[src/rtl/tetris_pkg.sv]
// Shared constants for the Tetris display path:
// playfield grid, VGA 640x480 timing and palette.
package tetris_pkg;

   localparam int COLS    = 10;
   localparam int ROWS    = 20;
   localparam int CELL    = 16;
   localparam int BORDER  = 4;
   localparam int FIELD_W = COLS * CELL;
   localparam int FIELD_H = ROWS * CELL;

   localparam int H_VIS  = 640;
   localparam int H_FP   = 16;
   localparam int H_SYNC = 96;
   localparam int H_BP   = 48;

   localparam int V_VIS  = 480;
   localparam int V_FP   = 10;
   localparam int V_SYNC = 2;
   localparam int V_BP   = 33;

   localparam int CW = 10;

   typedef struct packed {
      logic [2:0] r;
      logic [2:0] g;
      logic [1:0] b;
   } rgb_t;

   localparam rgb_t BLACK = '{r: 3'd0, g: 3'd0, b: 2'd0};
   localparam rgb_t CYAN  = '{r: 3'd0, g: 3'd7, b: 2'd3};
   localparam rgb_t GREY  = '{r: 3'd3, g: 3'd3, b: 2'd1};

   // Row 0 is the bottom of the field while screen row 0
   // is the top, hence the flip; x10 done as x8 + x2.
   function automatic logic [7:0] cell_index(
      input logic [4:0] cy,
      input logic [3:0] cx
   );
      logic [4:0] r;
      r = 5'd19 - cy;
      return {r, 3'b000}
           + {2'b00, r, 1'b0}
           + {4'b0000, cx};
   endfunction

endpackage

[src/rtl/vga_sync_gen.sv]
// Pixel-tick divider plus horizontal/vertical
// counters with raw syncs and visible flag.
module vga_sync_gen
   import tetris_pkg::*;
#(
   parameter int CLK_DIV = 4,
   parameter int HVIS    = H_VIS,
   parameter int HFP     = H_FP,
   parameter int HSYNC   = H_SYNC,
   parameter int HBP     = H_BP,
   parameter int VVIS    = V_VIS,
   parameter int VFP     = V_FP,
   parameter int VSYNC   = V_SYNC,
   parameter int VBP     = V_BP
) (
   input  logic          clk_i,
   input  logic          rst_ni,
   output logic          tick_o,
   output logic [CW-1:0] hc_o,
   output logic [CW-1:0] vc_o,
   output logic          hsync_o,
   output logic          vsync_o,
   output logic          vis_o
);

   localparam int HTOT = HVIS + HFP + HSYNC + HBP;
   localparam int VTOT = VVIS + VFP + VSYNC + VBP;
   localparam int DW   =
      (CLK_DIV > 1) ? $clog2(CLK_DIV) : 1;

   localparam logic [DW-1:0] DIV_MAX = DW'(CLK_DIV - 1);
   localparam logic [DW-1:0] DIV_ONE = DW'(1);

   localparam logic [CW-1:0] H_MAX  = CW'(HTOT - 1);
   localparam logic [CW-1:0] V_MAX  = CW'(VTOT - 1);
   localparam logic [CW-1:0] H_END  = CW'(HVIS);
   localparam logic [CW-1:0] V_END  = CW'(VVIS);
   localparam logic [CW-1:0] HS_ON  = CW'(HVIS + HFP);
   localparam logic [CW-1:0] HS_OFF =
      CW'(HVIS + HFP + HSYNC);
   localparam logic [CW-1:0] VS_ON  = CW'(VVIS + VFP);
   localparam logic [CW-1:0] VS_OFF =
      CW'(VVIS + VFP + VSYNC);

   logic [DW-1:0] div_q, div_d;
   logic [CW-1:0] hc_q, hc_d;
   logic [CW-1:0] vc_q, vc_d;
   logic          tick;

   // Counter registers with synchronous active-low reset.
   always_ff @(posedge clk_i) begin
      if (!rst_ni) begin
         div_q <= '0;
         hc_q  <= '0;
         vc_q  <= '0;
      end else begin
         div_q <= div_d;
         hc_q  <= hc_d;
         vc_q  <= vc_d;
      end
   end

   // Next-state: divider always runs, raster advances on ticks.
   always_comb begin
      tick  = (div_q == DIV_MAX);
      div_d = tick ? '0 : div_q + DIV_ONE;
      hc_d  = hc_q;
      vc_d  = vc_q;
      if (tick) begin
         if (hc_q == H_MAX) begin
            hc_d = '0;
            vc_d = (vc_q == V_MAX) ? '0 : vc_q + 1'b1;
         end else begin
            hc_d = hc_q + 1'b1;
         end
      end
   end

   assign tick_o  = tick;
   assign hc_o    = hc_q;
   assign vc_o    = vc_q;
   assign hsync_o = !((hc_q >= HS_ON) && (hc_q < HS_OFF));
   assign vsync_o = !((vc_q >= VS_ON) && (vc_q < VS_OFF));
   assign vis_o   = (hc_q < H_END) && (vc_q < V_END);

endmodule

[src/rtl/tetris_vga_render.sv]
// Renders the 10x20 playfield as 16px cells in a grey
// frame, from a per-frame snapshot of the block map.
module tetris_vga_render
   import tetris_pkg::*;
#(
   parameter int CLK_DIV  = 4,
   parameter int FIELD_X0 = 240,
   parameter int FIELD_Y0 = 80,
   parameter int HVIS     = H_VIS,
   parameter int HFP      = H_FP,
   parameter int HSYNC    = H_SYNC,
   parameter int HBP      = H_BP,
   parameter int VVIS     = V_VIS,
   parameter int VFP      = V_FP,
   parameter int VSYNC    = V_SYNC,
   parameter int VBP      = V_BP
) (
   input  logic         Clk,
   input  logic         Reset,
   input  logic [199:0] blocks,
   output logic         hSync,
   output logic         vSync,
   output logic [2:0]   vgaRed,
   output logic [2:0]   vgaGreen,
   output logic [1:0]   vgaBlue,
   output logic         frame_tick
);

   localparam logic [CW-1:0] FX0 = CW'(FIELD_X0);
   localparam logic [CW-1:0] FY0 = CW'(FIELD_Y0);
   localparam logic [CW-1:0] BX0 = CW'(FIELD_X0 - BORDER);
   localparam logic [CW-1:0] BY0 = CW'(FIELD_Y0 - BORDER);
   localparam logic [CW-1:0] FW  = CW'(FIELD_W);
   localparam logic [CW-1:0] FH  = CW'(FIELD_H);
   localparam logic [CW-1:0] BW  = CW'(FIELD_W + 2 * BORDER);
   localparam logic [CW-1:0] BH  = CW'(FIELD_H + 2 * BORDER);
   localparam logic [CW-1:0] SNAP_V = CW'(VVIS);

   logic          tick;
   logic [CW-1:0] hc;
   logic [CW-1:0] vc;
   logic          hs_raw;
   logic          vs_raw;
   logic          vis;

   vga_sync_gen #(
      .CLK_DIV (CLK_DIV),
      .HVIS    (HVIS),
      .HFP     (HFP),
      .HSYNC   (HSYNC),
      .HBP     (HBP),
      .VVIS    (VVIS),
      .VFP     (VFP),
      .VSYNC   (VSYNC),
      .VBP     (VBP)
   ) u_sync (
      .clk_i   (Clk),
      .rst_ni  (Reset),
      .tick_o  (tick),
      .hc_o    (hc),
      .vc_o    (vc),
      .hsync_o (hs_raw),
      .vsync_o (vs_raw),
      .vis_o   (vis)
   );

   logic [199:0]  shadow_q, shadow_d;
   logic          hsync_q, hsync_d;
   logic          vsync_q, vsync_d;
   rgb_t          rgb_q, rgb_d;
   logic          ftick_q, ftick_d;

   logic          snap;
   logic [CW-1:0] dx, dy;
   logic [CW-1:0] bdx, bdy;
   logic          in_field;
   logic          in_box;
   logic          grid;
   logic          cell_on;
   rgb_t          pix_rgb;

   // Offsets wrap below the origin, so a single unsigned
   // compare against the width tests both edges at once.
   always_comb begin
      dx       = hc - FX0;
      dy       = vc - FY0;
      bdx      = hc - BX0;
      bdy      = vc - BY0;
      in_field = (dx < FW) && (dy < FH);
      in_box   = (bdx < BW) && (bdy < BH);
      grid     = (dx[3:0] == 4'd0) || (dy[3:0] == 4'd0);
      cell_on  = shadow_q[cell_index(dy[8:4], dx[7:4])];
   end

   // Colour of the pixel at the current raster position.
   always_comb begin
      pix_rgb = BLACK;
      if (vis) begin
         if (in_field) begin
            if (cell_on && !grid) pix_rgb = CYAN;
         end else if (in_box) begin
            pix_rgb = GREY;
         end
      end
   end

   // Snapshot at the top of vertical blank; outputs on ticks.
   always_comb begin
      snap     = tick && (hc == '0) && (vc == SNAP_V);
      shadow_d = snap ? blocks : shadow_q;
      ftick_d  = snap;
      hsync_d  = tick ? hs_raw  : hsync_q;
      vsync_d  = tick ? vs_raw  : vsync_q;
      rgb_d    = tick ? pix_rgb : rgb_q;
   end

   // Output and snapshot registers.
   always_ff @(posedge Clk) begin
      if (!Reset) begin
         shadow_q <= '0;
         hsync_q  <= 1'b1;
         vsync_q  <= 1'b1;
         rgb_q    <= BLACK;
         ftick_q  <= 1'b0;
      end else begin
         shadow_q <= shadow_d;
         hsync_q  <= hsync_d;
         vsync_q  <= vsync_d;
         rgb_q    <= rgb_d;
         ftick_q  <= ftick_d;
      end
   end

   assign hSync      = hsync_q;
   assign vSync      = vsync_q;
   assign vgaRed     = rgb_q.r;
   assign vgaGreen   = rgb_q.g;
   assign vgaBlue    = rgb_q.b;
   assign frame_tick = ftick_q;

endmodule
[config.mk]
export PLATFORM = ihp-sg13g2
export DESIGN_NAME = tetris_vga_render
export DESIGN_NICKNAME = d
export VERILOG_FILES = /design/src/rtl/tetris_pkg.sv /design/src/rtl/vga_sync_gen.sv /design/src/rtl/tetris_vga_render.sv
export SDC_FILE = /design/constraint.sdc
export NUM_CORES = 1
export LEC_CHECK = 0
export BUFFER_PORTS_ARGS = -buffer_cell sg13g2_buf_4
export CAP_MARGIN = 20
export CORE_ASPECT_RATIO = 0.5
export CORE_MARGIN = 20
export CORE_UTILIZATION = 40
export CTS_BUF_LIST = sg13g2_buf_16
export DETAILED_ROUTE_END_ITERATION = 6
export PLACE_DENSITY = 0.6
export SYNTH_ARGS = -nofsm -noshare
export SYNTH_HDL_FRONTEND = slang
export SYNTH_SLANG_ARGS = --single-unit
[constraint.sdc]
create_clock -name Clk -period 2.1 [get_ports Clk]
set_clock_uncertainty 0.2 [all_clocks]
set_input_delay 0.21 -clock Clk [delete_from_list [all_inputs] [get_ports Clk]]
set_output_delay 0.21 -clock Clk [all_outputs]
set_load 0.03 [all_outputs]
==> results by group, run 1 <==
Global routing
  • Initial antenna violation count: 0
  • Overall fraction of global-route tracks in use: 0.0962
  • Overflow left after global routing: 0
  • First-pass GRT wire length: 89,000 um
  • Vias in the first global route: 12.7k
  • Maximum number of pins on one net before global-route repair: 9

Routing
  • Number of vias in the routed layout: 12.5k
  • Average wire length per cell after detail routing: 27.1 um
  • Number of antenna-violating nets in the routed design: 0
  • Metal3 routed wirelength: 23,200 um
  • Metal2 Routed Length: 33,800 um
  • Routed wire length on Metal4: 2030 um
  • Number of DRC markers in iteration 0: 813
  • DRT Pass-1 Iters: 5
  • Vias per std cell: 5.71
  • Number of DRC violations after detailed routing: 0
  • Routed WL: 59,100 um

Floorplanning
  • Standard cell core area: 0.0547 mm^2
  • # Taps: 0
  • DIE AREA: 0.0786 mm^2
  • Initial core utilization: 0.415
  • Total number of placement rows: 43
  • Die Y-Extent: 209 um
  • # IOs: 213
  • Overall die width: 377 um

Clock tree
  • Clock-pin slew on the worst setup and hold paths: 0.03 ns
  • Clock tree from TritonCTS: built
  • CTS buffer count: 38
  • CTS H-tree depth: 3
  • Clock latency of the later-clocked register in the worst-skew pair: 0.26 ns
  • Clock Tree Buf Depth: 3
  • Clock Sink Count: 228
  • Cell at the root of the clock tree: sg13g2_buf_16

Logic synthesis
  • Flip-flop cell with the highest count after synthesis: sg13g2_dfrbpq_1
  • Fraction of the yosys area taken by sequential cells: 0.492
  • Cells after synthesis: 1,359
  • Avg Synthesized Cell Area: 16.7 um^2
  • Dominant cell type by area after synthesis: sg13g2_dfrbpq_1
  • Proportion of netlist area held by the largest area contributor: 0.492
  • Combinational family with the most area after synthesis: compound AO/OA/AOI/OAI gates
  • Synthesis warning total: 1
  • Ranking of synthesized cells by area: sg13g2_dfrbpq_1, sg13g2_a21oi_1, sg13g2_o21ai_1, sg13g2_nand2_1, sg13g2_mux4_1
  • Post-synthesis instance area: 0.0227 mm^2
  • Compound-Gate Fraction of Synth Area: 0.195
  • Mux cell area share after synthesis: 0.0922
  • Yosys reg bits: 228
  • Area share of and/or/nand/nor cells after synthesis: 0.144
  • Count of distinct cell types in the synthesized netlist: 40
  • XOR/XNOR Fraction of Synth Area: 0.0198

STA
  • Period minus WS final: 2.18 ns
  • Final max-slew violation count: 0
  • Number of endpoints with negative hold slack in the final report: 0
  • Part of the cycle the worst path needs: 1.04
  • Setup-failing EPs final: 2
  • Max frequency: 0.458 GHz
  • Transition at the pin with the smallest max-transition slack: 0.342 ns
  • Min setup slack post-route: -0.0840 ns
  • RSZ-0062 raised after global routing: yes
  • Pins over their fanout limit: 0
  • Slew HR: 0.864

Worst setup path
  • Data arrival time of the critical path: 2.10 ns
  • Element type at the critical path end: flop
  • First element of the critical path: u_sync.hc_o[5]$_SDFFE_PN0P_
  • Crit-path max FO: 5
  • Classification of the worst setup path: reg2reg
  • Worst r2r dst: vgaGreen[1]$_SDFFE_PN0P_
  • R2R depth: 14
  • Startpoint type of the worst setup path: flop
  • Reg-to-reg startpoint: u_sync.hc_o[5]$_SDFFE_PN0P_
  • Register-to-register setup slack: -0.08 ns
  • Capturing instance or port of the critical path: vgaGreen[1]$_SDFFE_PN0P_
  • Required time at the worst-slack endpoint: 2.02 ns

Status
  • Violations in the final reports: setup timing
  • Run status: finished, violations left

Pwr
  • Areal power density over the cells: 315 mW/mm^2
  • Static leakage power: 1.56 uW
  • Power consumption: 10,800 uW
  • Largest voltage drop on the vdd net: 11.1 mV

Final layout
  • Antenna cells: 0
  • Fillers: 2,694
  • Fraction of layout instances using a drive strength above 1: 0.169
  • Area growth, synth to finish: 50.5%
  • Number of non-filler instances in the completed layout: 2,183
  • Final instance area: 0.0342 mm^2
  • Number of nets in the layout: 2,383

Flow run
  • Number of violations of the max-capacitance limit: 0

Placement
  • Routability cong.: 0.519
  • Placed wire-length estimate: 45,700 um
  • Placed Cells: 1,932
  • Post-DP Area: 0.0288 mm^2
  • Count of input and output buffers: 211

Worst hold path
  • Hold crit path type: reg2reg
-- per-layer routing --
layer | global-route usage | part of all wire
Metal4 | 0.00354 | 0.034
Metal5 | 0 | 0
Metal3 | 0.136 | 0.39
Metal2 | 0.261 | 0.57
-- cells by family after synthesis --
logic type | after synthesis
AOI/OAI and AO/OA | 472
and+or+nand+nor | 401
DFF | 228
buffers and inverters | 158
muxes | 67
xor gates and xnor gates | 31
other | 2
-- worst min path at each step --
stage | start | to | slack [ns] | depth (start not counted)
CTS | shadow_q[192]$_SDFFE_PN0P_ | shadow_q[192]$_SDFFE_PN0P_ | 0.10 | 2
floorplan | u_sync.div_q[0]$_SDFF_PP0_ | u_sync.div_q[0]$_SDFF_PP0_ | 0.07 | 1
detailed placement | shadow_q[192]$_SDFFE_PN0P_ | shadow_q[192]$_SDFFE_PN0P_ | 0.09 | 2
global placement | u_sync.div_q[0]$_SDFF_PP0_ | u_sync.div_q[0]$_SDFF_PP0_ | 0.08 | 1
finish | u_sync.div_q[0]$_SDFF_PP0_ | u_sync.div_q[0]$_SDFF_PP0_ | 0.10 | 1
global route | shadow_q[186]$_SDFFE_PN0P_ | shadow_q[186]$_SDFFE_PN0P_ | 0.11 | 2
-- cell usage in the layout, fill, tap and decap left out, types with 23 or more instances in the layout --
| master | count |
|---|---|
| sg13g2_mux2_1 | 23 |
| sg13g2_nand4_1 | 25 |
| sg13g2_mux4_1 | 44 |
| sg13g2_tiehi | 228 |
| sg13g2_o21ai_1 | 215 |
| sg13g2_buf_1 | 196 |
| sg13g2_nand2_1 | 239 |
| sg13g2_a21oi_1 | 215 |
| sg13g2_buf_4 | 218 |
| sg13g2_buf_2 | 59 |
| sg13g2_nor2_1 | 45 |
| sg13g2_buf_16 | 44 |
| sg13g2_buf_8 | 25 |
| sg13g2_dfrbpq_1 | 223 |
| sg13g2_dlygate4sd3_1 | 201 |
-- power by group --
| part | switching, uW | internal [uW] | total (uW) |
|---|---|---|---|
| clock network | 1390 | 2840 | 4240 |
| logic | 236 | 410 | 646 |
| registers | 3.16 | 5890 | 5890 |
-- sequential cells by signal, summed over array words and instances, names as in the netlist, 2 cells and up --
| register | count |
|---|---|
| shadow_q | 200 |
| u_sync.hc_o | 10 |
| u_sync.vc_o | 10 |
| u_sync.div_q | 2 |
| vgaGreen | 2 |
-- synthesized netlist by cell type, types with 2 or more instances --
cell type / number
sg13g2_nor2b_1: 7
sg13g2_and3_1: 4
sg13g2_xnor2_1: 21
sg13g2_nand3_1: 22
sg13g2_buf_8: 3
sg13g2_buf_4: 5
sg13g2_a22oi_1: 18
sg13g2_nor3_1: 4
sg13g2_xor2_1: 10
sg13g2_and2_1: 12
sg13g2_dfrbpq_1: 228
sg13g2_inv_1: 10
sg13g2_mux2_1: 23
sg13g2_nand3b_1: 5
sg13g2_nand2b_1: 2
sg13g2_a21o_1: 6
sg13g2_nor2_2: 2
sg13g2_mux4_1: 44
sg13g2_buf_1: 124
sg13g2_and2_2: 2
sg13g2_nand2_1: 239
sg13g2_buf_2: 14
sg13g2_or3_1: 2
sg13g2_nor4_1: 8
sg13g2_o21ai_1: 215
sg13g2_nor2_1: 47
sg13g2_and4_1: 4
sg13g2_nor3_2: 2
sg13g2_a21oi_1: 216
sg13g2_nand4_1: 25
sg13g2_or2_1: 10
sg13g2_a221oi_1: 17
-- through the flow --
stage          worst slack [ns]  hold WS (ns)  setup TNS (ns)  utilization
2_1_floorplan           -0.0730        0.0687          -0.125            -
3_3_place_gp             -0.207        0.0799          -0.562        0.526
3_5_place_dp             -0.257        0.0947           -1.84        0.526
4_1_cts                 -0.0709         0.102          -0.108        0.623
5_1_grt                  -0.213         0.115          -0.383        0.625
6_report                -0.0840         0.100          -0.139        0.625
-- timing repair --
action                                 4_1_cts  5_1_grt
setup endpoints to repair                   80      129
setup buffers                                5        4
gates cloned                                 0        0
pin swaps                                   23        8
resized for setup                           32       26
hold buffers                               201        0
endpoints found under the hold margin      202        0
-- final cells by class --
cell class              instances  area [um^2]  share of cell area
flip-flops and latches        228        11200               0.327
multi-input cells             971        10300               0.301
repair buffers                702         9130               0.267
clock buffers                  41         1860              0.0544
tie cells                     229         1660              0.0486
inverters                      11         63.5             0.00186
clock inverters                 1         10.9            0.000318
-- worst max-delay path: stages, from the launching register on --
cell	delay, ns
sg13g2_dfrbpq_2	0.20
sg13g2_buf_1	0.10
sg13g2_nor3_2	0.12
sg13g2_buf_2	0.12
sg13g2_and4_1	0.19
sg13g2_nor4_2	0.05
sg13g2_and4_1	0.10
sg13g2_a221oi_1	0.11
sg13g2_xnor2_1	0.16
sg13g2_buf_8	0.12
sg13g2_buf_1	0.08
sg13g2_or4_1	0.09
sg13g2_o21ai_1	0.06
sg13g2_o21ai_1	0.20
sg13g2_nand4_1	0.13
(Power assumes the default switching activity.)
==> inputs of run 2 (changes only) <==
--- a/config.mk
+++ b/config.mk
@@ -5,13 +5,14 @@
 export SDC_FILE = /design/constraint.sdc
 export NUM_CORES = 1
 export LEC_CHECK = 0
-export BUFFER_PORTS_ARGS = -buffer_cell sg13g2_buf_4
+export BUFFER_PORTS_ARGS = -buffer_cell sg13g2_buf_2
 export CAP_MARGIN = 20
 export CORE_ASPECT_RATIO = 0.5
-export CORE_MARGIN = 20
+export CORE_MARGIN = 22
 export CORE_UTILIZATION = 40
 export CTS_BUF_LIST = sg13g2_buf_16
 export DETAILED_ROUTE_END_ITERATION = 6
+export GPL_TIMING_DRIVEN = 0
 export PLACE_DENSITY = 0.6
 export SYNTH_ARGS = -nofsm -noshare
 export SYNTH_HDL_FRONTEND = slang
==> run 2 against run 1 <==
Compared with the run above:
- sequential cell count is the same
- die area is 3.0% higher
- first-iteration DRC count fell by 8.6%
- the run still ends with setup timing unresolved
- utilization decreased by 1.9 points
- largest power group unchanged
- combinational power is 7.7% lower
- highest routed layer is now Metal5
==> results by group, run 2 (synthesized netlist as in run 1, its figures left out) <==
Worst setup path
  • Largest stage delay on the critical path: 0.18 ns (was 0.20 ns)
  • Delay-heaviest family, CP: compound AO/OA/AOI/OAI gates (was simple AND/OR/NAND/NOR gates)
  • Element type at the critical path end: flop (unchanged)
  • Required time at the worst-slack endpoint: 2.03 ns (was 2.02 ns)
  • Startpoint type of the worst setup path: flop (unchanged)
  • Crit-path max FO: 6 (was 5)
  • Classification of the worst setup path: reg2reg (unchanged)
  • Cells along the critical path: buf_8 -> buf_16 -> buf_16 -> nor2_2 -> mux2_2 -> xnor2_1 -> buf_1 -> buf_1 -> buf_1 -> mux2_1 -> a221oi_1 -> a221oi_1 -> a21oi_1 -> a221oi_1 -> o21ai_1 -> buf_2 -> nand4_1 (was buf_1 -> nor3_2 -> buf_2 -> and4_1 -> nor4_2 -> and4_1 -> a221oi_1 -> xnor2_1 -> buf_8 -> buf_1 -> or4_1 -> o21ai_1 -> o21ai_1 -> nand4_1)
  • Worst-path cell with the longest stage delay: sg13g2_dfrbpq_1 (was sg13g2_dfrbpq_2)
  • R2R depth: 17 (was 14)
  • Data arrival time of the critical path: 2.28 ns (was 2.10 ns)
  • CP bufs+invs: 7 (was 4)
  • Critical path depth in cells: 17 (was 14)

Pwr
  • Largest voltage drop on the vdd net: 7.37 mV (was 11.1 mV)
  • Static leakage power: 1.65 uW (was 1.56 uW)
  • Areal power density over the cells: 316 mW/mm^2 (was 315 mW/mm^2)
  • Power consumption: 10,700 uW (was 10,800 uW)

Clock tree
  • Clock-pin slew on the worst setup and hold paths: 0.02 ns (was 0.03 ns)
  • CTS H-tree depth: 3 (unchanged)
  • Clock tree from TritonCTS: built (unchanged)
  • Clock Tree Buf Depth: 3 (unchanged)
  • Clock latency of the later-clocked register in the worst-skew pair: 0.27 ns (was 0.26 ns)
  • Clock Sink Count: 228 (unchanged)
  • Cell at the root of the clock tree: sg13g2_buf_16 (unchanged)
  • CTS buffer count: 38 (unchanged)

Final layout
  • Area growth, synth to finish: 49.4% (was 50.5%)
  • Most common library cell in the layout ignoring fill and taps: sg13g2_buf_2 (was sg13g2_nand2_1)
  • Flip-flop count of the largest register after layout: 200 (unchanged)
  • Register with the highest flop count: shadow_q (unchanged)
  • Post-layout utilization of the core: 0.607 (was 0.625)
  • Fillers: 2,851 (was 2,694)
  • Top library cells by usage in the layout, fill and taps aside: sg13g2_buf_2, sg13g2_tiehi, sg13g2_nand2_1, sg13g2_dfrbpq_1, sg13g2_o21ai_1 (was sg13g2_nand2_1, sg13g2_tiehi, sg13g2_dfrbpq_1)
  • Number of nets in the layout: 2,414 (was 2,383)
  • Antenna cells: 0 (unchanged)
  • Fraction of layout instances using a drive strength above 1: 0.197 (was 0.169)

Floorplanning
  • Total number of placement rows: 44 (was 43)
  • Die Y-Extent: 213 um (was 209 um)
  • Overall die width: 381 um (was 377 um)
  • Standard cell core area: 0.0560 mm^2 (was 0.0547 mm^2)
  • # Taps: 0 (unchanged)
  • Initial core utilization: 0.406 (was 0.415)
  • DIE AREA: 0.0810 mm^2 (was 0.0786 mm^2)
  • # IOs: 213 (unchanged)

Global routing
  • Initial antenna violation count: 0 (unchanged)
  • Maximum number of pins on one net before global-route repair: 11 (was 9)
  • Overflow left after global routing: 0 (unchanged)
  • Vias in the first global route: 13.0k (was 12.7k)
  • Overall fraction of global-route tracks in use: 0.101 (was 0.0962)
  • First-pass GRT wire length: 93,800 um (was 89,000 um)

Routing
  • Average wire length per cell after detail routing: 28.5 um (was 27.1 um)
  • Number of vias in the routed layout: 12.7k (was 12.5k)
  • Routed WL: 63,200 um (was 59,100 um)
  • Number of antenna-violating nets in the routed design: 0 (unchanged)
  • Number of DRC violations after detailed routing: 0 (unchanged)
  • Number of DRC markers in iteration 0: 743 (was 813)
  • DRT Pass-1 Iters: 4 (was 5)
  • Vias per std cell: 5.73 (was 5.71)

Status
  • Violations in the final reports: setup timing (unchanged)
  • Run status: finished, violations left (unchanged)

STA
  • RSZ-0062 raised after global routing: yes (unchanged)
  • Min setup slack post-route: -0.248 ns (was -0.0840 ns)
  • Setup-failing EPs final: 2 (unchanged)
  • Number of endpoints with negative hold slack in the final report: 0 (unchanged)
  • Part of the cycle the worst path needs: 1.12 (was 1.04)
  • Transition at the pin with the smallest max-transition slack: 0.289 ns (was 0.342 ns)
  • Period minus WS final: 2.35 ns (was 2.18 ns)
  • Max frequency: 0.426 GHz (was 0.458 GHz)
  • Slew HR: 0.885 (was 0.864)
  • Pins over their fanout limit: 0 (unchanged)
  • Final max-slew violation count: 0 (unchanged)

Worst hold path
  • Cell count of the worst hold path: 2 (was 1)
  • Hold crit path type: reg2reg (unchanged)

Placement
  • Routability cong.: 0.484 (was 0.519)
  • Placed wire-length estimate: 46,000 um (was 45,700 um)
  • Count of input and output buffers: 210 (was 211)

Flow run
  • Number of violations of the max-capacitance limit: 0 (unchanged)
run 2: changes by cell type in the layout (fill, tap and decap cells not counted), sizes merged:
cell  previous run  this run
buf            542       573
run 2: routing by layer:
| metal | global-route usage | wire (um) | part of all wire | vias to the layer above |
|---|---|---|---|---|
| Metal5 | 0.000760 | 201 | 0.0032 | - |
| Metal4 | 0.00111 | 2150 | 0.034 | 11 |
| Metal3 | 0.148 | 25600 | 0.41 | 335 |
| Metal2 | 0.265 | 35200 | 0.56 | 5812 |
| Metal1 | - | - | - | 6522 |
run 2: power breakdown:
| part | switching, uW | internal [uW] |
|---|---|---|
| sequential | 3.03 | 5880 |
| combinational | 251 | 345 |
| clock | 1410 | 2840 |
| total | 1670 | 9070 |
run 2: worst register-to-register path: stages (launching register included):
cell and delay, ns:
sg13g2_dfrbpq_1 0.18, sg13g2_buf_8 0.09, sg13g2_buf_16 0.07, sg13g2_buf_16 0.08, sg13g2_nor2_2 0.07, sg13g2_mux2_2 0.14
sg13g2_xnor2_1 0.12, sg13g2_buf_1 0.10, sg13g2_buf_1 0.07, sg13g2_buf_1 0.07, sg13g2_mux2_1 0.16, sg13g2_a221oi_1 0.18
sg13g2_a221oi_1 0.17, sg13g2_a21oi_1 0.10, sg13g2_a221oi_1 0.11, sg13g2_o21ai_1 0.11, sg13g2_buf_2 0.11, sg13g2_nand4_1 0.09
run 2: repair_timing:
item,4_1_cts,5_1_grt
hold buffers,201,0
pin swaps,21,25
setup buffers,49,15
gates cloned,0,0
setup endpoints to repair,209,199
resized for setup,146,101
endpoints found under the hold margin,201,0
run 2: layout make-up:
| class | instances | area, um^2 | share of cell area |
|---|---|---|---|
| tie cells | 229 | 1660 | 0.0490 |
| repair buffers | 593 | 7460 | 0.220 |
| inverters | 11 | 61.7 | 0.00182 |
| plain buffers | 140 | 1340 | 0.0396 |
| clock buffers | 41 | 1860 | 0.0548 |
| clock inverters | 1 | 10.9 | 0.000321 |
| multi-input cells | 971 | 10400 | 0.305 |
| flip-flops and latches | 228 | 11200 | 0.329 |
run 2: path summary, 6_finish.rpt:
kind,from,slack [ns],endpoint
worst min-delay path,vgaRed[0]$_SDFFE_PN0P_,0.1,vgaRed[0]$_SDFFE_PN0P_
worst max-delay path,u_sync.hc_o[4]$_SDFFE_PN0P_,-0.25,vgaGreen[1]$_SDFFE_PN0P_
worst min register to register,vgaRed[0]$_SDFFE_PN0P_,0.1,vgaRed[0]$_SDFFE_PN0P_
worst max register to register,u_sync.hc_o[4]$_SDFFE_PN0P_,-0.25,vgaGreen[1]$_SDFFE_PN0P_
run 2: per-stage QoR:
stage | instances | worst slack (ns) | hold WS [ns] | area, um^2 | TNS, ns
CTS | 2202 | -0.236 | 0.0999 | 33400 | -0.450
global placement | 1796 | -0.618 | 0.0841 | 26300 | -31.89
finish | 2214 | -0.248 | 0.0954 | 33900 | -0.485
floorplan | 1586 | -0.0730 | 0.0687 | 24400 | -0.125
global route | 2214 | -0.391 | 0.113 | 33900 | -1.04
detailed placement | 1914 | -1.27 | 0.0924 | 27100 | -92.02
==> inputs of run 3 (changes only) <==
--- a/config.mk
+++ b/config.mk
@@ -5,6 +5,7 @@
 export SDC_FILE = /design/constraint.sdc
 export NUM_CORES = 1
 export LEC_CHECK = 0
+export ABC_AREA = 1
 export BUFFER_PORTS_ARGS = -buffer_cell sg13g2_buf_2
 export CAP_MARGIN = 20
 export CORE_ASPECT_RATIO = 0.5
@@ -13,7 +14,7 @@
 export CTS_BUF_LIST = sg13g2_buf_16
 export DETAILED_ROUTE_END_ITERATION = 6
 export GPL_TIMING_DRIVEN = 0
-export PLACE_DENSITY = 0.6
+export PLACE_DENSITY = 0.74
 export SYNTH_ARGS = -nofsm -noshare
 export SYNTH_HDL_FRONTEND = slang
 export SYNTH_SLANG_ARGS = --single-unit
==> run 3 against run 2 <==
Compared with the run above:
- the flow still finishes with violations (setup timing)
- die area decreased by 0.22%
- worst setup slack got worse by 0.045 ns
- sequential share of layout area grew 0.76 points
- clock-buffer cell count unchanged
- critical path type unchanged
- critical endpoint unchanged
- register-to-register slack worse by 0.04 ns
==> results by group, run 3 <==
Status
  • Run status: finished, violations left (unchanged)
  • Violations in the final reports: setup timing (unchanged)

STA
  • Slew HR: 0.882 (was 0.885)
  • Pins over their fanout limit: 0 (unchanged)
  • Number of endpoints with negative hold slack in the final report: 0 (unchanged)
  • Final max-slew violation count: 0 (unchanged)
  • Period minus WS final: 2.39 ns (was 2.35 ns)
  • Min setup slack post-route: -0.292 ns (was -0.248 ns)
  • RSZ-0062 raised after global routing: yes (unchanged)
  • Part of the cycle the worst path needs: 1.14 (was 1.12)
  • Max frequency: 0.418 GHz (was 0.426 GHz)
  • Transition at the pin with the smallest max-transition slack: 0.295 ns (was 0.289 ns)
  • Setup-failing EPs final: 2 (unchanged)

Routing
  • Number of vias in the routed layout: 13.9k (was 12.7k)
  • Number of DRC violations after detailed routing: 0 (unchanged)
  • Average wire length per cell after detail routing: 28.0 um (was 28.5 um)
  • Routed WL: 68,000 um (was 63,200 um)
  • Vias per std cell: 5.74 (was 5.73)
  • Number of DRC markers in iteration 0: 1,200 (was 743)
  • Number of antenna-violating nets in the routed design: 0 (unchanged)
  • DRT Pass-1 Iters: 4 (unchanged)

Final layout
  • Number of nets in the layout: 2,624 (was 2,414)
  • Fillers: 2,766 (was 2,851)
  • Final instance area: 0.0332 mm^2 (was 0.0339 mm^2)
  • Fraction of layout instances using a drive strength above 1: 0.169 (was 0.197)
  • Flip-flop count of the largest register after layout: 200 (unchanged)
  • Top library cells by usage in the layout, fill and taps aside: sg13g2_o21ai_1, sg13g2_buf_2, sg13g2_inv_1 (was sg13g2_buf_2, sg13g2_tiehi, sg13g2_nand2_1, sg13g2_dfrbpq_1, sg13g2_o21ai_1)
  • Register with the highest flop count: shadow_q (unchanged)
  • Antenna cells: 0 (unchanged)
  • Area growth, synth to finish: 46.5% (was 49.4%)
  • Most common library cell in the layout ignoring fill and taps: sg13g2_o21ai_1 (was sg13g2_buf_2)

Logic synthesis
  • Synthesis warning total: 1 (unchanged)
  • Dominant cell type by area after synthesis: sg13g2_dfrbpq_1 (unchanged)
  • Cells after synthesis: 1,599 (was 1,359)
  • Fraction of the yosys area taken by sequential cells: 0.493 (was 0.492)
  • Most numerous cell in the Yosys netlist: sg13g2_o21ai_1 (was sg13g2_nand2_1)
  • Ranking of synthesized cells by area: sg13g2_dfrbpq_1, sg13g2_o21ai_1, sg13g2_a21oi_1, sg13g2_inv_1, sg13g2_nand2b_1 (was sg13g2_dfrbpq_1, sg13g2_a21oi_1, sg13g2_o21ai_1, sg13g2_nand2_1, sg13g2_mux4_1)
  • Yosys reg bits: 228 (unchanged)
  • Post-synthesis instance area: 0.0227 mm^2 (about the same)
  • Compound-Gate Fraction of Synth Area: 0.236 (was 0.195)
  • Count of distinct cell types in the synthesized netlist: 34 (was 40)
  • Combinational family with the most area after synthesis: compound AO/OA/AOI/OAI gates (unchanged)
  • Top post-synthesis cells by count: sg13g2_o21ai_1, sg13g2_a21oi_1, sg13g2_inv_1 (was sg13g2_nand2_1, sg13g2_dfrbpq_1, sg13g2_a21oi_1)
  • Avg Synthesized Cell Area: 14.2 um^2 (was 16.7 um^2)
  • Proportion of netlist area held by the largest area contributor: 0.493 (was 0.492)
  • Area share of and/or/nand/nor cells after synthesis: 0.141 (was 0.144)
  • Flip-flop cell with the highest count after synthesis: sg13g2_dfrbpq_1 (unchanged)
  • XOR/XNOR Fraction of Synth Area: 0.00448 (was 0.0198)
  • Mux cell area share after synthesis: 0.0168 (was 0.0922)

Pwr
  • Largest voltage drop on the vdd net: 5.45 mV (was 7.37 mV)
  • Areal power density over the cells: 322 mW/mm^2 (was 316 mW/mm^2)
  • Power consumption: 10,700 uW (about the same)
  • Static leakage power: 1.71 uW (was 1.65 uW)

Floorplanning
  • Total number of placement rows: 44 (unchanged)
  • Die Y-Extent: 212 um (was 213 um)
  • Standard cell core area: 0.0560 mm^2 (unchanged)
  • # Taps: 0 (unchanged)
  • # IOs: 213 (unchanged)
  • Overall die width: 381 um (about the same)
  • Initial core utilization: 0.405 (was 0.406)
  • DIE AREA: 0.0808 mm^2 (was 0.0810 mm^2)

Worst setup path
  • Classification of the worst setup path: reg2reg (unchanged)
  • Element type at the critical path end: flop (unchanged)
  • Required time at the worst-slack endpoint: 2.04 ns (was 2.03 ns)
  • Crit-path max FO: 8 (was 6)
  • Startpoint type of the worst setup path: flop (unchanged)
  • Data arrival time of the critical path: 2.33 ns (was 2.28 ns)

Clock tree
  • Clock Tree Buf Depth: 3 (unchanged)
  • Clock latency of the later-clocked register in the worst-skew pair: 0.26 ns (was 0.27 ns)
  • Clock-pin slew on the worst setup and hold paths: 0.02 ns (about the same)
  • Clock tree from TritonCTS: built (unchanged)
  • CTS H-tree depth: 3 (unchanged)
  • Clock Sink Count: 228 (unchanged)
  • Cell at the root of the clock tree: sg13g2_buf_16 (unchanged)
  • CTS buffer count: 38 (unchanged)

Global routing
  • Maximum number of pins on one net before global-route repair: 9 (was 11)
  • Overflow left after global routing: 0 (unchanged)
  • Vias in the first global route: 13.3k (was 13.0k)
  • First-pass GRT wire length: 99,400 um (was 93,800 um)
  • Metal4 routing resource usage after global routing: 0.00831 (was 0.00111)
  • Overall fraction of global-route tracks in use: 0.107 (was 0.101)
  • Metal3 global-route usage: 0.141 (was 0.148)
  • Top Usage Layer GRT: Metal2 (unchanged)
  • Metal2 demand-to-capacity share in global routing: 0.295 (was 0.265)
  • Initial antenna violation count: 0 (unchanged)

Placement
  • Routability cong.: 0.481 (was 0.484)
  • Count of input and output buffers: 211 (was 210)
  • Post-DP Area: 0.0270 mm^2 (was 0.0271 mm^2)
  • Placed wire-length estimate: 47,300 um (was 46,000 um)

Flow run
  • Number of violations of the max-capacitance limit: 0 (unchanged)

Worst hold path
  • Hold crit path type: in2reg (was reg2reg)
run 3: cell count changes after synthesis, sizes merged, moves of 14 or more:
cell	change
nor3	+14
a221oi	-17
xnor2	-14
nand2	-111
inv	+244
a21oi	+35
nand2b	+93
o21ai	+116
nand4	-20
nor2	+28
and2	-14
buf	-25
mux4	-44
run 3: cell families after synthesis:
| kind of cell | count (synthesis) |
|---|---|
| multiplexers | 21 |
| AO/OA/AOI/OAI | 588 |
| XOR/XNOR | 7 |
| buffers and inverters | 377 |
| flip-flops | 228 |
| other | 2 |
| AND/OR/NAND/NOR | 376 |
run 3: layout make-up:
type / instances / area, um^2 / share of cell area
Buffer: 117 / 1120 / 0.0338
Clock buffer: 41 / 1860 / 0.0560
Clock inverter: 1 / 10.9 / 0.000328
Timing Repair Buffer: 561 / 6860 / 0.207
Tie cell: 229 / 1660 / 0.0501
Sequential cell: 228 / 11200 / 0.337
Inverter: 255 / 1410 / 0.0426
Multi-Input combinational cell: 992 / 9090 / 0.274
run 3: worst paths after layout:
path	startpoint	end	slack, ns	cells after the start
worst min-delay path	Reset	frame_tick$_SDFF_PN0_	0.04	4
worst min register to register	u_sync.div_q[0]$_SDFF_PP0_	u_sync.div_q[0]$_SDFF_PP0_	0.08	1
worst max register to register	u_sync.hc_o[4]$_SDFFE_PN0P_	vgaGreen[1]$_SDFFE_PN0P_	-0.29	22
worst max-delay path	u_sync.hc_o[4]$_SDFFE_PN0P_	vgaGreen[1]$_SDFFE_PN0P_	-0.29	22
run 3: metal layers:
layer	vias to the layer above	wire (um)
Metal2	6302	37600
Metal5	-	15
Metal4	7	5790
Metal3	802	24600
Metal1	6809	-
run 3: per-stage QoR:
| step | setup WS [ns] | util | hold WS (ns) | std cells | TNS, ns |
|---|---|---|---|---|---|
| floorplan | 0.152 | - | 0.0450 | 1826 | 0 |
| global placement | -0.420 | 0.468 | 0.0606 | 2037 | -5.08 |
| detailed placement | -1.45 | 0.482 | 0.0697 | 2143 | -30.06 |
| CTS | -0.237 | 0.590 | 0.00346 | 2416 | -0.472 |
| global route | -0.461 | 0.593 | 0.0269 | 2424 | -2.35 |
| finish | -0.292 | 0.593 | 0.0411 | 2424 | -0.576 |
run 3: worst max-delay path: stages, from the launching register on:
cell	delay [ns]
sg13g2_dfrbpq_2	0.21
sg13g2_buf_16	0.09
sg13g2_nand2_2	0.06
sg13g2_nand3_1	0.13
sg13g2_buf_2	0.11
sg13g2_inv_1	0.04
sg13g2_nand3_1	0.11
sg13g2_nand2_2	0.09
sg13g2_buf_1	0.12
sg13g2_buf_1	0.12
sg13g2_buf_1	0.21
sg13g2_nand2_1	0.09
sg13g2_o21ai_1	0.07
sg13g2_nand2_1	0.08
sg13g2_nand2_1	0.05
sg13g2_nand2_1	0.05
sg13g2_nand2_1	0.06
sg13g2_nand2_1	0.08
sg13g2_nand2_2	0.05
sg13g2_nand2b_2	0.04
sg13g2_nand3_1	0.05
sg13g2_nand2_2	0.12
sg13g2_nand2_2	0.05
run 3: power breakdown:
part | internal (uW) | total [uW] | switching [uW]
sequential | 5880 | 5890 | 2.41
combinational | 325 | 562 | 237
clock | 2850 | 4250 | 1400
total | 9060 | 10700 | 1640
run 3: repair_timing:
item | in CTS | in global routing
gates resized for setup | 138 | 32
gates cloned | 0 | 0
endpoints found under the setup margin | 165 | 164
pin swaps | 25 | 15
setup buffers | 35 | 11
hold buffers | 200 | 0
endpoints found under the hold margin | 200 | 0
